`src/rtl/fetch_sequencer.sv`:
```
// Control FSM for the KGP-RISC core: steps each instruction through fetch,
// decode, execute and PC update, and counts retired instructions.
module fetch_sequencer #(
   parameter int FETCH_TIMEOUT = 16,
   parameter int CNT_W         = 32
) (
   input  logic             clk,
   input  logic             rst,
   input  logic             start,
   output logic             imem_req,
   input  logic             imem_ack,
   output logic             ir_load,
   input  logic [2:0]       instr_class,
   output logic             exec_start,
   input  logic             exec_done,
   input  logic             branch_taken,
   output logic             pc_en,
   output logic [3:0]       pc_control,
   output logic             halted,
   output logic             fault,
   output logic [CNT_W-1:0] retired_cnt
);

   typedef enum logic [2:0] {
      IDLE, FETCH, DECODE, EXEC, UPDATE, HALT, FAULT
   } state_t;

   localparam logic [7:0] WAIT_LAST = 8'(FETCH_TIMEOUT - 1);

   state_t     state, next_state;
   logic [7:0] wait_cnt;
   logic [2:0] class_q;
   logic       taken_q;
   logic       exec_first;

   always_ff @(posedge clk) begin
      if (!rst) begin
         state       <= IDLE;
         wait_cnt    <= '0;
         class_q     <= '0;
         taken_q     <= 1'b0;
         exec_first  <= 1'b0;
         retired_cnt <= '0;
      end else begin
         state <= next_state;
         // Counter is held at zero outside FETCH, so every FETCH entry starts fresh.
         if (state == FETCH && !imem_ack)
            wait_cnt <= wait_cnt + 8'd1;
         else
            wait_cnt <= '0;
         if (state == DECODE)
            class_q <= instr_class;
         if (state == EXEC && exec_done)
            taken_q <= branch_taken;
         exec_first <= (state == DECODE) && (next_state == EXEC);
         if (state == UPDATE)
            retired_cnt <= retired_cnt + CNT_W'(1);
      end
   end

   always_comb begin
      next_state = state;
      imem_req   = 1'b0;
      ir_load    = 1'b0;
      exec_start = 1'b0;
      pc_en      = 1'b0;
      pc_control = 4'b0000;
      halted     = 1'b0;
      fault      = 1'b0;
      case (state)
         IDLE: begin
            if (start)
               next_state = FETCH;
         end
         FETCH: begin
            imem_req = 1'b1;
            ir_load  = imem_ack;
            if (imem_ack)
               next_state = DECODE;
            else if (wait_cnt == WAIT_LAST)
               next_state = FAULT;
         end
         DECODE: begin
            case (instr_class)
               3'd0, 3'd3: next_state = EXEC;
               3'd1, 3'd2: next_state = UPDATE;
               3'd4:       next_state = HALT;
               default:    next_state = FAULT;
            endcase
         end
         EXEC: begin
            exec_start = exec_first;
            if (exec_done)
               next_state = UPDATE;
         end
         UPDATE: begin
            pc_en      = 1'b1;
            next_state = FETCH;
            case (class_q)
               3'd1:    pc_control = 4'b0001;
               3'd2:    pc_control = 4'b0010;
               3'd3:    pc_control = taken_q ? 4'b0011 : 4'b0000;
               default: pc_control = 4'b0000;
            endcase
         end
         HALT: begin
            halted = 1'b1;
            if (start)
               next_state = FETCH;
         end
         FAULT: begin
            fault = 1'b1;
         end
         default: next_state = IDLE;
      endcase
   end

endmodule

```
`config.mk`:
```
export PLATFORM = asap7
export DESIGN_NAME = fetch_sequencer
export DESIGN_NICKNAME = d
export VERILOG_FILES = /design/src/rtl/fetch_sequencer.sv
export SDC_FILE = /design/constraint.sdc
export NUM_CORES = 1
export LEC_CHECK = 0
export BUFFER_PORTS_ARGS = -buffer_cell BUFx2_ASAP7_75t_R
export CAP_MARGIN = 0
export CORE_ASPECT_RATIO = 0.6
export CORE_UTILIZATION = 60
export CORNER = BC
export DETAILED_ROUTE_END_ITERATION = 8
export HOLD_SLACK_MARGIN = 6.0
export PLACE_DENSITY = 0.84
export SYNTH_ARGS = -nofsm -noshare
export SYNTH_HDL_FRONTEND = slang
export SYNTH_SLANG_ARGS = --single-unit
export TNS_END_PERCENT = 30
```
`constraint.sdc`:
```
# times in ps, capacitances in fF
create_clock -name clk -period 480 [get_ports clk]
set_input_delay 24 -clock clk [delete_from_list [all_inputs] [get_ports clk]]
set_output_delay 24 -clock clk [all_outputs]
set_load 1 [all_outputs]
```
==> flow_summary.json, run 1 <==
{
  "finalMaxSlewViolations": 0,
  "synth_warnings": 1,
  "overall_die_area_um2": 98.4,
  "chipWidth_um": 12.2,
  "core_region_area_um2": 60.0,
  "dr.first_iter.drc_count": 82,
  "synthesis.area_um2": 37.2,
  "post-cts-setup-buffers": 0,
  "crit_path_start_kind": "flop",
  "cellInternalPower_uw": 187,
  "buffer_ports.inserted": 48,
  "gr-total-overflow": 0,
  "whs_ps": 7.80,
  "rsz0062_at_grt": "no",
  "fin_crit_ps": 229,
  "post_synth_inst_count": 297,
  "synth-adder-area-share_pct": 0,
  "powerDensity_mw_per_mm2": 6020,
  "final-hold-violation-count": 0,
  "num_antenna_cells": 0,
  "power.share.combinational_pct": 8.6,
  "number_of_placement_rows": 22,
  "post-synth-top-area-cell": "DFFHQNx1_ASAP7_75t_R",
  "initial_utilization_pct": 62.0,
  "maximum_number_of_pins_on_one_net_before_global_route_repair": 41,
  "syn2layout_area_growth_pct": 10.7,
  "routed_wire_length_per_instance_um": 1.75,
  "synthDominantCellAreaShare_pct": 37.7,
  "number_of_synthesized_register_bits": 48,
  "clk_latency_ps": 41,
  "detailedRoute.firstPassIterationCount": 3,
  "drv.max_cap_violation_count": 0,
  "post-dp-hpwl_um": 511,
  "tritoncts_num_sinks": 48,
  "status": "completed",
  "nets_finish": 346,
  "synth_async_sr_flop_share_pct": 0,
  "clock-skew-final_ps": 4.10,
  "die-height_um": 8.10,
  "largest_family_of_logic_cells_by_synthesized_area": "simple AND/OR/NAND/NOR gates",
  "max_slew.worst_pin.slew_ps": 104,
  "netlist_top_cells_count": "48 x DFFHQNx1_ASAP7_75t_R, 46 x INVx1_ASAP7_75t_R, 23 x AND2x2_ASAP7_75t_R",
  "cts_max_path_buffers": 2,
  "drc_errors": 0,
  "numCtsBuffers": 5,
  "cts.htree.levels": 2,
  "detail-route-antenna-nets": 0,
  "post_drt_via_cell_ratio": 7.02,
  "register_area_share_after_synthesis_pct": 37.7,
  "global_route_wire_length_before_repair_um": 1080,
  "tritoncts": "built",
  "vdd_ir_drop_max_mv": 2.47,
  "class_of_the_tightest_hold_or_removal_check": "in -> reg",
  "grt.total_usage_pct": 8.25,
  "route.vias.total": 2681,
  "synth_simple_gate_area_share_pct": 33.0,
  "clock.fmax_mhz": 4370,
  "criticalPathCategory": "reg -> reg",
  "leakagePower_nw": 26.2,
  "cts-root-buf": "BUFx2_ASAP7_75t_R",
  "ioPinCount": 51,
  "synth_area_leaders": "DFFHQNx1_ASAP7_75t_R 38%, AND2x2_ASAP7_75t_R 5.4%, INVx1_ASAP7_75t_R 5.4%",
  "synthDistinctLibCells": 30,
  "seqPwrFrac_pct": 62.8,
  "synth_most_common_cell": "DFFHQNx1_ASAP7_75t_R",
  "data_arrival_time_of_the_worst_path_ps": 258,
  "clkSlewWorstSetupHoldPaths_ps": 29,
  "switching_share_pct": 24.6,
  "p_sw_uw": 60.8,
  "tns_ps": 0,
  "post_route_cells_drive_above_1_share_pct": 37.0,
  "setup_viol": 0,
  "yosys.area_share.xor_xnor_pct": 7.85,
  "clkPwrFrac_pct": 28.5,
  "via_count_of_the_first_global_routing_pass": 2360,
  "timing.critical_path.fanout_max": 13,
  "totalWireLength_um": 669,
  "routabilityCongestion": 0.532,
  "slew_headroom_pct": 67.5,
  "synth-main-ff-cell": "DFFHQNx1_ASAP7_75t_R",
  "synthesis.area_per_instance_um2": 0.125,
  "cp.required_ps": 509,
  "synth_compound_gate_area_share_pct": 11.7,
  "post-route-period-util_pct": 47.7,
  "setup.worst_path.end_class": "flop"
}
[final timing paths]
| kind | end | cells after the start | startpoint | slack (ps) |
|---|---|---|---|---|
| max reg2reg | retired_cnt[28]$_SDFFE_PN0P_ | 5 | retired_cnt[1]$_SDFFE_PN0P_ | 251 |
| max | retired_cnt[28]$_SDFFE_PN0P_ | 5 | retired_cnt[1]$_SDFFE_PN0P_ | 251 |
| min | state[0]$_SDFF_PN0_ | 3 | imem_ack | 8 |
| min reg2reg | retired_cnt[31]$_SDFFE_PN0P_ | 3 | retired_cnt[31]$_SDFFE_PN0P_ | 47 |
[routing by layer]
layer	wire length, µm	up-vias	global-route usage, %
M7	0	-	0
M6	0	0	0
M5	21	0	2.05
M4	77	31	3.62
M3	280	179	13.9
M2	290	1386	21.1
M1	-	1085	-
[per-stage QoR]
step           power, mW  utilization, %  area [µm²]  cells  worst slack (ps)
2_1_floorplan      0.181               -        37.2    298               272
3_3_place_gp       0.182            67.4        40.4    373               261
3_5_place_dp       0.183            67.4        40.4    373               255
4_1_cts            0.248            68.6        41.1    382               252
5_1_grt            0.253            68.6        41.1    382               242
6_report           0.248            68.6        41.1    382               251
[cell usage in the layout, fill, tap and decap left out, drive strengths merged]
cell    instances
OR3            24
BUF            57
OA211          10
AOI21           4
AO32            2
AND3           23
NOR2            3
OR2             7
DFFHQN         48
AO221           1
INV            46
NOR3            2
AND2           23
XNOR2          14
XOR2            4
AND5            1
OR5            11
AO21            2
NAND2          13
OA21            3
OAI21          16
TIELO           2
OR4            22
[critical path: stages (launching register included)]
cell	delay (ps)
DFFHQNx1_ASAP7_75t_R	51
OR4x1_ASAP7_75t_R	33
OR3x1_ASAP7_75t_R	42
OR3x2_ASAP7_75t_R	53
OR3x1_ASAP7_75t_R	28
AOI21x1_ASAP7_75t_R	9
[flip-flops by register name, indices dropped and copies added, names as in the netlist]
signal and cells:
taken_q 1, wait_cnt 8, retired_cnt 32, state 3
class_q 3, exec_first 1
[power groups by stage]
stage | clock network, mW | logic (mW) | registers, mW
CTS | 0.0714 | 0.0212 | 0.156
global placement | 0 | 0.0210 | 0.161
detailed placement | 0 | 0.0210 | 0.162
finish | 0.0707 | 0.0213 | 0.156
global route | 0.0751 | 0.0223 | 0.156
floorplan | 0 | 0.0210 | 0.160
[layout make-up]
cell class / count / area [µm²]
clock buffer: 8 / 0.627
fill: 330 / 18.9
inverter: 46 / 2.01
multi-input combinational: 185 / 19.6
sequential: 48 / 14.0
tap: 44 / 1.28
tie: 2 / 0.0875
timing repair buffer: 49 / 3.57
[timing repair]
| action | CTS | global route |
|---|---|---|
| hold buffers | 1 | 0 |
| resized for setup | 0 | 0 |
| endpoints found under the hold margin | 1 | 0 |
[cell families after synthesis]
family | after synthesis
XOR/XNOR | 18
AND/OR/NAND/NOR | 129
buffers and inverters | 63
other | 1
AO/OA/AOI/OAI | 38
flip-flops | 48
No activity file was read; power rests on OpenSTA's default activity.
==> run 2: changes to the inputs <==
--- a/config.mk
+++ b/config.mk
@@ -5,14 +5,15 @@
 export SDC_FILE = /design/constraint.sdc
 export NUM_CORES = 1
 export LEC_CHECK = 0
+export ABC_AREA = 1
 export BUFFER_PORTS_ARGS = -buffer_cell BUFx2_ASAP7_75t_R
 export CAP_MARGIN = 0
 export CORE_ASPECT_RATIO = 0.6
-export CORE_UTILIZATION = 60
+export CORE_UTILIZATION = 58
 export CORNER = BC
 export DETAILED_ROUTE_END_ITERATION = 8
 export HOLD_SLACK_MARGIN = 6.0
-export PLACE_DENSITY = 0.84
+export PLACE_DENSITY = 0.8
 export SYNTH_ARGS = -nofsm -noshare
 export SYNTH_HDL_FRONTEND = slang
 export SYNTH_SLANG_ARGS = --single-unit
==> constraint.sdc (replaced) <==
# times in ps, capacitances in fF
create_clock -name clk -period 230 [get_ports clk]
set_input_delay 11.5 -clock clk [delete_from_list [all_inputs] [get_ports clk]]
set_output_delay 11.5 -clock clk [all_outputs]
set_load 1 [all_outputs]
==> run 2 against run 1 <==
Sequential power is 110% higher; clock skew is 1.4 ps lower; power up 150%; die area increased by 18%; first-iteration DRC count is 3.7% higher; global-route usage increased by 0.52 points; core utilization is 0.43 points higher; non-clock buffer count increased by 13; count of clock-buffer cells in the layout did not move; wire length is 19% higher; largest cell class unchanged; hold slack improved by 2.1 ps; critical endpoint is now pc_control[0].
==> flow_summary.json, run 2 <==
{
  "finish.cell_count_without_fillers": 488,
  "clkSlewWorstSetupHoldPaths_ps": 21,
  "number_of_placement_rows": 24,
  "clk_latency_ps": 44,
  "post_route_cells_drive_above_1_share_pct": 27.7,
  "timing.critical_path.slowest_cell_delay_ps": 57,
  "post-synth-top-area-cell": "DFFHQNx1_ASAP7_75t_R",
  "critical_path.slowest_cell": "DFFHQNx2_ASAP7_75t_R",
  "buffer_ports.inserted": 48,
  "num_antenna_cells": 0,
  "die-height_um": 8.74,
  "route.vias.total": 3121,
  "drv.max_cap_violation_count": 0,
  "numCtsBuffers": 5,
  "ioPinCount": 51,
  "criticalPathCategory": "reg -> out",
  "regMostFlops": "retired_cnt",
  "largest_reg_flops": 32,
  "initial_utilization_pct": 60.7,
  "synthDominantCellAreaShare_pct": 31.8,
  "vdd_ir_drop_max_mv": 7.08,
  "post_drt_via_cell_ratio": 6.40,
  "synth_warnings": 1,
  "powerDensity_mw_per_mm2": 12200,
  "tns_ps": 0,
  "overall_power_uw": 608,
  "placed_cells_incl_taps": 469,
  "cts.htree.levels": 2,
  "tritoncts_num_sinks": 48,
  "totalWireLength_um": 795,
  "reg.largest.list": "retired_cnt: 32 flops, wait_cnt: 8 flops",
  "timing.critical_path.fanout_max": 8,
  "cp.required_ps": 219,
  "status": "completed",
  "grt.total_usage_pct": 8.77,
  "syn2layout_area_growth_pct": 13.7,
  "post-route-period-util_pct": 96.1,
  "final-hold-violation-count": 0,
  "final_core_util_pct": 69.0,
  "most-common-layout-cells": "69 x NOR2x1_ASAP7_75t_R, 60 x NAND2x1_ASAP7_75t_R, 59 x INVx1_ASAP7_75t_R, 59 x BUFx2_ASAP7_75t_R, 47 x DFFHQNx1_ASAP7_75t_R",
  "detailedRoute.firstPassIterationCount": 3,
  "synthesis.area_um2": 44.0,
  "drc_errors": 0,
  "synthDistinctLibCells": 31,
  "synth-main-ff-cell": "DFFHQNx1_ASAP7_75t_R",
  "netlist_top_cells_count": "69 x NOR2x1_ASAP7_75t_R, 60 x NAND2x1_ASAP7_75t_R, 59 x INVx1_ASAP7_75t_R",
  "overall_die_area_um2": 116,
  "cts-root-buf": "BUFx4_ASAP7_75t_R",
  "place_ws_ps": 22.5,
  "maximum_number_of_pins_on_one_net_before_global_route_repair": 27,
  "worstPathCellList": "INVx5, NAND3x2, BUFx3, INVx2, AND4x1, BUFx2",
  "global_route_wire_length_before_repair_um": 1310,
  "core_region_area_um2": 72.4,
  "max_slew.worst_pin.slew_ps": 83.5,
  "gr-total-overflow": 0,
  "whs_ps": 9.92,
  "routed_wire_length_per_instance_um": 1.63,
  "routabilityCongestion": 0.540,
  "synth_most_common_cell": "NOR2x1_ASAP7_75t_R",
  "data_arrival_time_of_the_worst_path_ps": 209,
  "fin_crit_ps": 221,
  "class_of_the_tightest_hold_or_removal_check": "in -> reg",
  "clock-skew-final_ps": 2.66,
  "tritoncts": "built",
  "post_dp_cell_area_um2": 48.1,
  "fin_area_um2": 50.0,
  "leakagePower_nw": 29.4,
  "synth_async_sr_flop_share_pct": 0,
  "clock.fmax_mhz": 4530,
  "via_count_of_the_first_global_routing_pass": 2897,
  "finalMaxSlewViolations": 0,
  "setup_viol": 0,
  "cts_max_path_buffers": 2,
  "synthesis.area_per_instance_um2": 0.115,
  "post-dp-hpwl_um": 632,
  "number_of_synthesized_register_bits": 48,
  "slew_headroom_pct": 73.9,
  "rsz0062_at_grt": "no",
  "crit_path_start_kind": "flop",
  "nets_finish": 448,
  "post_route_worst_setup_slack_ps": 9.01,
  "setup.worst_path.end_class": "output pin",
  "post_synth_inst_count": 381,
  "synth_area_leaders": "DFFHQNx1_ASAP7_75t_R 32%, NOR2x1_ASAP7_75t_R 14%, NAND2x1_ASAP7_75t_R 12%",
  "chipWidth_um": 13.2,
  "layout_commonest_cell": "NOR2x1_ASAP7_75t_R",
  "detail-route-antenna-nets": 0,
  "num-fill-cells": 400,
  "register_area_share_after_synthesis_pct": 31.8,
  "dr.first_iter.drc_count": 85
}
run 2: changes by cell type after synthesis, sizes merged, moves of 8 or more:
cell | before | now
AND2 | 23 | 15
AOI21 | 4 | 15
INV | 46 | 62
NAND2 | 13 | 63
NOR2 | 3 | 73
OR3 | 24 | 0
OR4 | 22 | 5
OR5 | 11 | 0
XNOR2 | 14 | 3
run 2: logic make-up after synthesis:
logic type,after synthesis,share of synthesized area (%)
compound gates,59,15.0
xor+xnor,3,1.09
buf+inv,74,8.89
flops,48,31.8
other cells,1,0.0995
simple gates,196,43.1
run 2: worst paths after layout:
kind	start	endpoint	slack, ps	cells past startpoint
max	state[2]$_SDFF_PN0_	pc_control[0]	9	6
min	branch_taken	taken_q$_SDFFE_PN0P_	10	4
max reg2reg	state[1]$_SDFF_PN0_	state[0]$_SDFF_PN0_	13	7
min reg2reg	retired_cnt[27]$_SDFFE_PN0P_	retired_cnt[27]$_SDFFE_PN0P_	44	1
run 2: layer usage:
metal  track usage (%)  up-vias  wire length (µm)
M1                   -     1303                 -
M2                23.1     1613               366
M4                3.27       34                87
M6                   0        0                 0
M7                   0        -                 0
M3                14.1      171               318
M5                2.52        0                23
run 2: critical path, delay by kind of cell, from the launching register on:
kind	cells	cell delay, ps
DFF	1	57
buffers and inverters	4	69
and+or+nand+nor	2	38
run 2: what timing repair did:
item	in CTS	in global routing
setup buffers	0	0
hold endpoints to repair	9	0
resized for setup	0	2
endpoints found under the setup margin	0	3
hold buffers	11	0
run 2: report_power, final:
group	switching, mW	internal [mW]	total (mW)
Sequential	0.00606	0.319	0.325
Clock	0.107	0.121	0.228
Combinational	0.0308	0.0239	0.0547
Total	0.143	0.464	0.608
run 2: layout make-up:
type / count / area [µm²] / area share [%]
flip-flops and latches: 48 / 14.0 / 28.0
inverters: 62 / 2.80 / 5.60
tie cells: 2 / 0.0875 / 0.175
clock buffers: 8 / 1.09 / 2.19
well taps: 48 / 1.40 / 2.80
multi-input cells: 258 / 26.0 / 52.1
repair buffers: 62 / 4.56 / 9.13
==> run 3: changes to the inputs <==
--- a/config.mk
+++ b/config.mk
@@ -12,8 +12,10 @@
 export CORE_UTILIZATION = 58
 export CORNER = BC
 export DETAILED_ROUTE_END_ITERATION = 8
+export GPL_ROUTABILITY_DRIVEN = 0
 export HOLD_SLACK_MARGIN = 6.0
 export PLACE_DENSITY = 0.8
+export SETUP_SLACK_MARGIN = 30.0
 export SYNTH_ARGS = -nofsm -noshare
 export SYNTH_HDL_FRONTEND = slang
 export SYNTH_SLANG_ARGS = --single-unit
==> run 3 against run 2 <==
Clock skew shrank 0.10 ps; sequential power is essentially flat; wire length grew 5.8%; global-route usage grew 0.18 points.
==> flow_summary.json, run 3 (same netlist as run 2, synthesis figures left out) <==
{
  "finish.cell_count_without_fillers": 500,
  "most-common-layout-cells": "69 x NOR2x1_ASAP7_75t_R, 59 x INVx1_ASAP7_75t_R, 58 x NAND2x1_ASAP7_75t_R, 58 x BUFx2_ASAP7_75t_R, 44 x DFFHQNx1_ASAP7_75t_R",
  "critical-path-top-delay-family": "buffers and inverters",
  "slew_headroom_pct": 74.3,
  "max_slew.worst_pin.slew_ps": 82.4,
  "cts.htree.levels": 2,
  "maxUsedRoutingLayer": "M5",
  "leakagePower_nw": 31.4,
  "whs_ps": 9.80,
  "initial_utilization_pct": 60.7,
  "chipWidth_um": 13.2,
  "reg2reg_slack_ps": 34,
  "fin_crit_ps": 197,
  "clock-skew-final_ps": 2.56,
  "dr.first_iter.drc_count": 40,
  "powerDensity_mw_per_mm2": 11900,
  "placed_cells_incl_taps": 469,
  "global_route_wire_length_before_repair_um": 1330,
  "routed_wire_length_per_instance_um": 1.68,
  "clkSlewWorstSetupHoldPaths_ps": 20,
  "status": "completed",
  "route.vias.total": 3214,
  "post_dp_cell_area_um2": 48.1,
  "tns_ps": 0,
  "numCtsBuffers": 5,
  "tritoncts_num_sinks": 48,
  "class_of_the_tightest_hold_or_removal_check": "in -> reg",
  "wirelength_m2_um": 377,
  "maximum_number_of_pins_on_one_net_before_global_route_repair": 27,
  "finalMaxSlewViolations": 0,
  "ioPinCount": 51,
  "m4RoutedLength_um": 88,
  "num_antenna_cells": 0,
  "post-dp-hpwl_um": 632,
  "vdd_ir_drop_max_mv": 7.07,
  "setup_viol": 0,
  "post-route-period-util_pct": 85.6,
  "num-fill-cells": 399,
  "regMostFlops": "retired_cnt",
  "syn2layout_area_growth_pct": 16.6,
  "cp.required_ps": 219,
  "die-height_um": 8.74,
  "layout_commonest_cell": "NOR2x1_ASAP7_75t_R",
  "drv.max_cap_violation_count": 0,
  "gr-total-overflow": 0,
  "multi_input_area_um2": 26.1,
  "data_arrival_time_of_the_worst_path_ps": 185,
  "clock.fmax_mhz": 5080,
  "final-hold-violation-count": 0,
  "worstPathCellList": "INVx5, NAND3x2, BUFx6f, INVx4, AND4x1, BUFx2",
  "overall_power_uw": 612,
  "buffer_ports.inserted": 48,
  "post_drt_via_cell_ratio": 6.43,
  "setup.worst_path.end_class": "output pin",
  "core_region_area_um2": 72.4,
  "cts-root-buf": "BUFx4_ASAP7_75t_R",
  "critical_path.slowest_cell": "DFFHQNx2_ASAP7_75t_R",
  "largest_reg_flops": 32,
  "clk_latency_ps": 44,
  "timing.critical_path.fanout_max": 8,
  "criticalPathCategory": "reg -> out",
  "worst-path-buf-inv": 4,
  "overall_die_area_um2": 116,
  "tritoncts": "built",
  "totalWireLength_um": 841,
  "fin_area_um2": 51.3,
  "routed-wl-m3_um": 350,
  "detail-route-antenna-nets": 0,
  "crit_path_start_kind": "flop",
  "post_route_cells_drive_above_1_share_pct": 30.5,
  "nets_finish": 460,
  "number_of_placement_rows": 24,
  "timing.critical_path.slowest_cell_delay_ps": 51,
  "area_of_all_sequential_standard_cells_um2": 14.1,
  "detailedRoute.firstPassIterationCount": 3,
  "drc_errors": 0,
  "cts_max_path_buffers": 2,
  "via_count_of_the_first_global_routing_pass": 2936,
  "rsz0062_at_grt": "yes",
  "reg.largest.list": "retired_cnt: 32 flops, wait_cnt: 8 flops",
  "grt.total_usage_pct": 8.95
}
run 3: cell count changes in the layout (fill, tap and decap cells not counted), sizes merged:
cell / delta
BUF: +12
run 3: worst paths after layout:
| kind | from | cells past startpoint | to |
|---|---|---|---|
| worst max-delay path | state[2]$_SDFF_PN0_ | 6 | pc_control[0] |
| worst min register to register | retired_cnt[27]$_SDFFE_PN0P_ | 1 | retired_cnt[27]$_SDFFE_PN0P_ |
| worst min-delay path | branch_taken | 4 | taken_q$_SDFFE_PN0P_ |
| worst max register to register | state[1]$_SDFF_PN0_ | 7 | state[1]$_SDFF_PN0_ |
run 3: worst reg2reg max path, stage delays in order, from the launching register on:
cell and delay [ps]:
DFFHQNx2_ASAP7_75t_R 50, BUFx3_ASAP7_75t_R 18, INVx1_ASAP7_75t_R 18, AND3x1_ASAP7_75t_R 46, AO21x1_ASAP7_75t_R 24, NOR2x1_ASAP7_75t_R 10
AOI21x1_ASAP7_75t_R 9, BUFx2_ASAP7_75t_R 16
run 3: timing repair:
item,in CTS,in global routing
resized for setup,6,4
hold buffers,10,0
endpoints found under the hold margin,8,0
pin swaps,1,4
setup buffers,5,8
setup endpoints to repair,12,13
run 3: final cells by class:
type                            instances  share of cell area [%]
Multi-Input combinational cell        258                    51.0
Sequential cell                        48                    27.4
Timing Repair Buffer                   74                    11.1
Inverter                               62                    5.52
Tap cell                               48                    2.73
Clock buffer                            8                    2.13
Tie cell                                2                   0.171
run 3: metal layers:
| metal | vias to the layer above | track usage [%] |
|---|---|---|
| M7 | - | 0 |
| M3 | 173 | 14.7 |
| M1 | 1327 | - |
| M2 | 1680 | 23.3 |
| M6 | 0 | 0 |
| M5 | 0 | 2.56 |
| M4 | 34 | 3.27 |
run 3: through the flow:
| stage | setup slack (ps) | utilization (%) |
|---|---|---|
| 2_1_floorplan | 30.4 | - |
| 5_1_grt | 27.9 | 70.8 |
| 3_3_place_gp | 26.3 | 66.3 |
| 4_1_cts | 26.6 | 69.6 |
| 6_report | 33.1 | 70.8 |
| 3_5_place_dp | 22.5 | 66.3 |
run 3: where the power goes:
part	total, mW	switching, mW	internal [mW]	leakage (nW)
combinational	0.0589	0.0331	0.0258	22.4
sequential	0.324	0.00488	0.319	8.09
clock	0.228	0.107	0.121	0.924
total	0.612	0.145	0.466	31.4
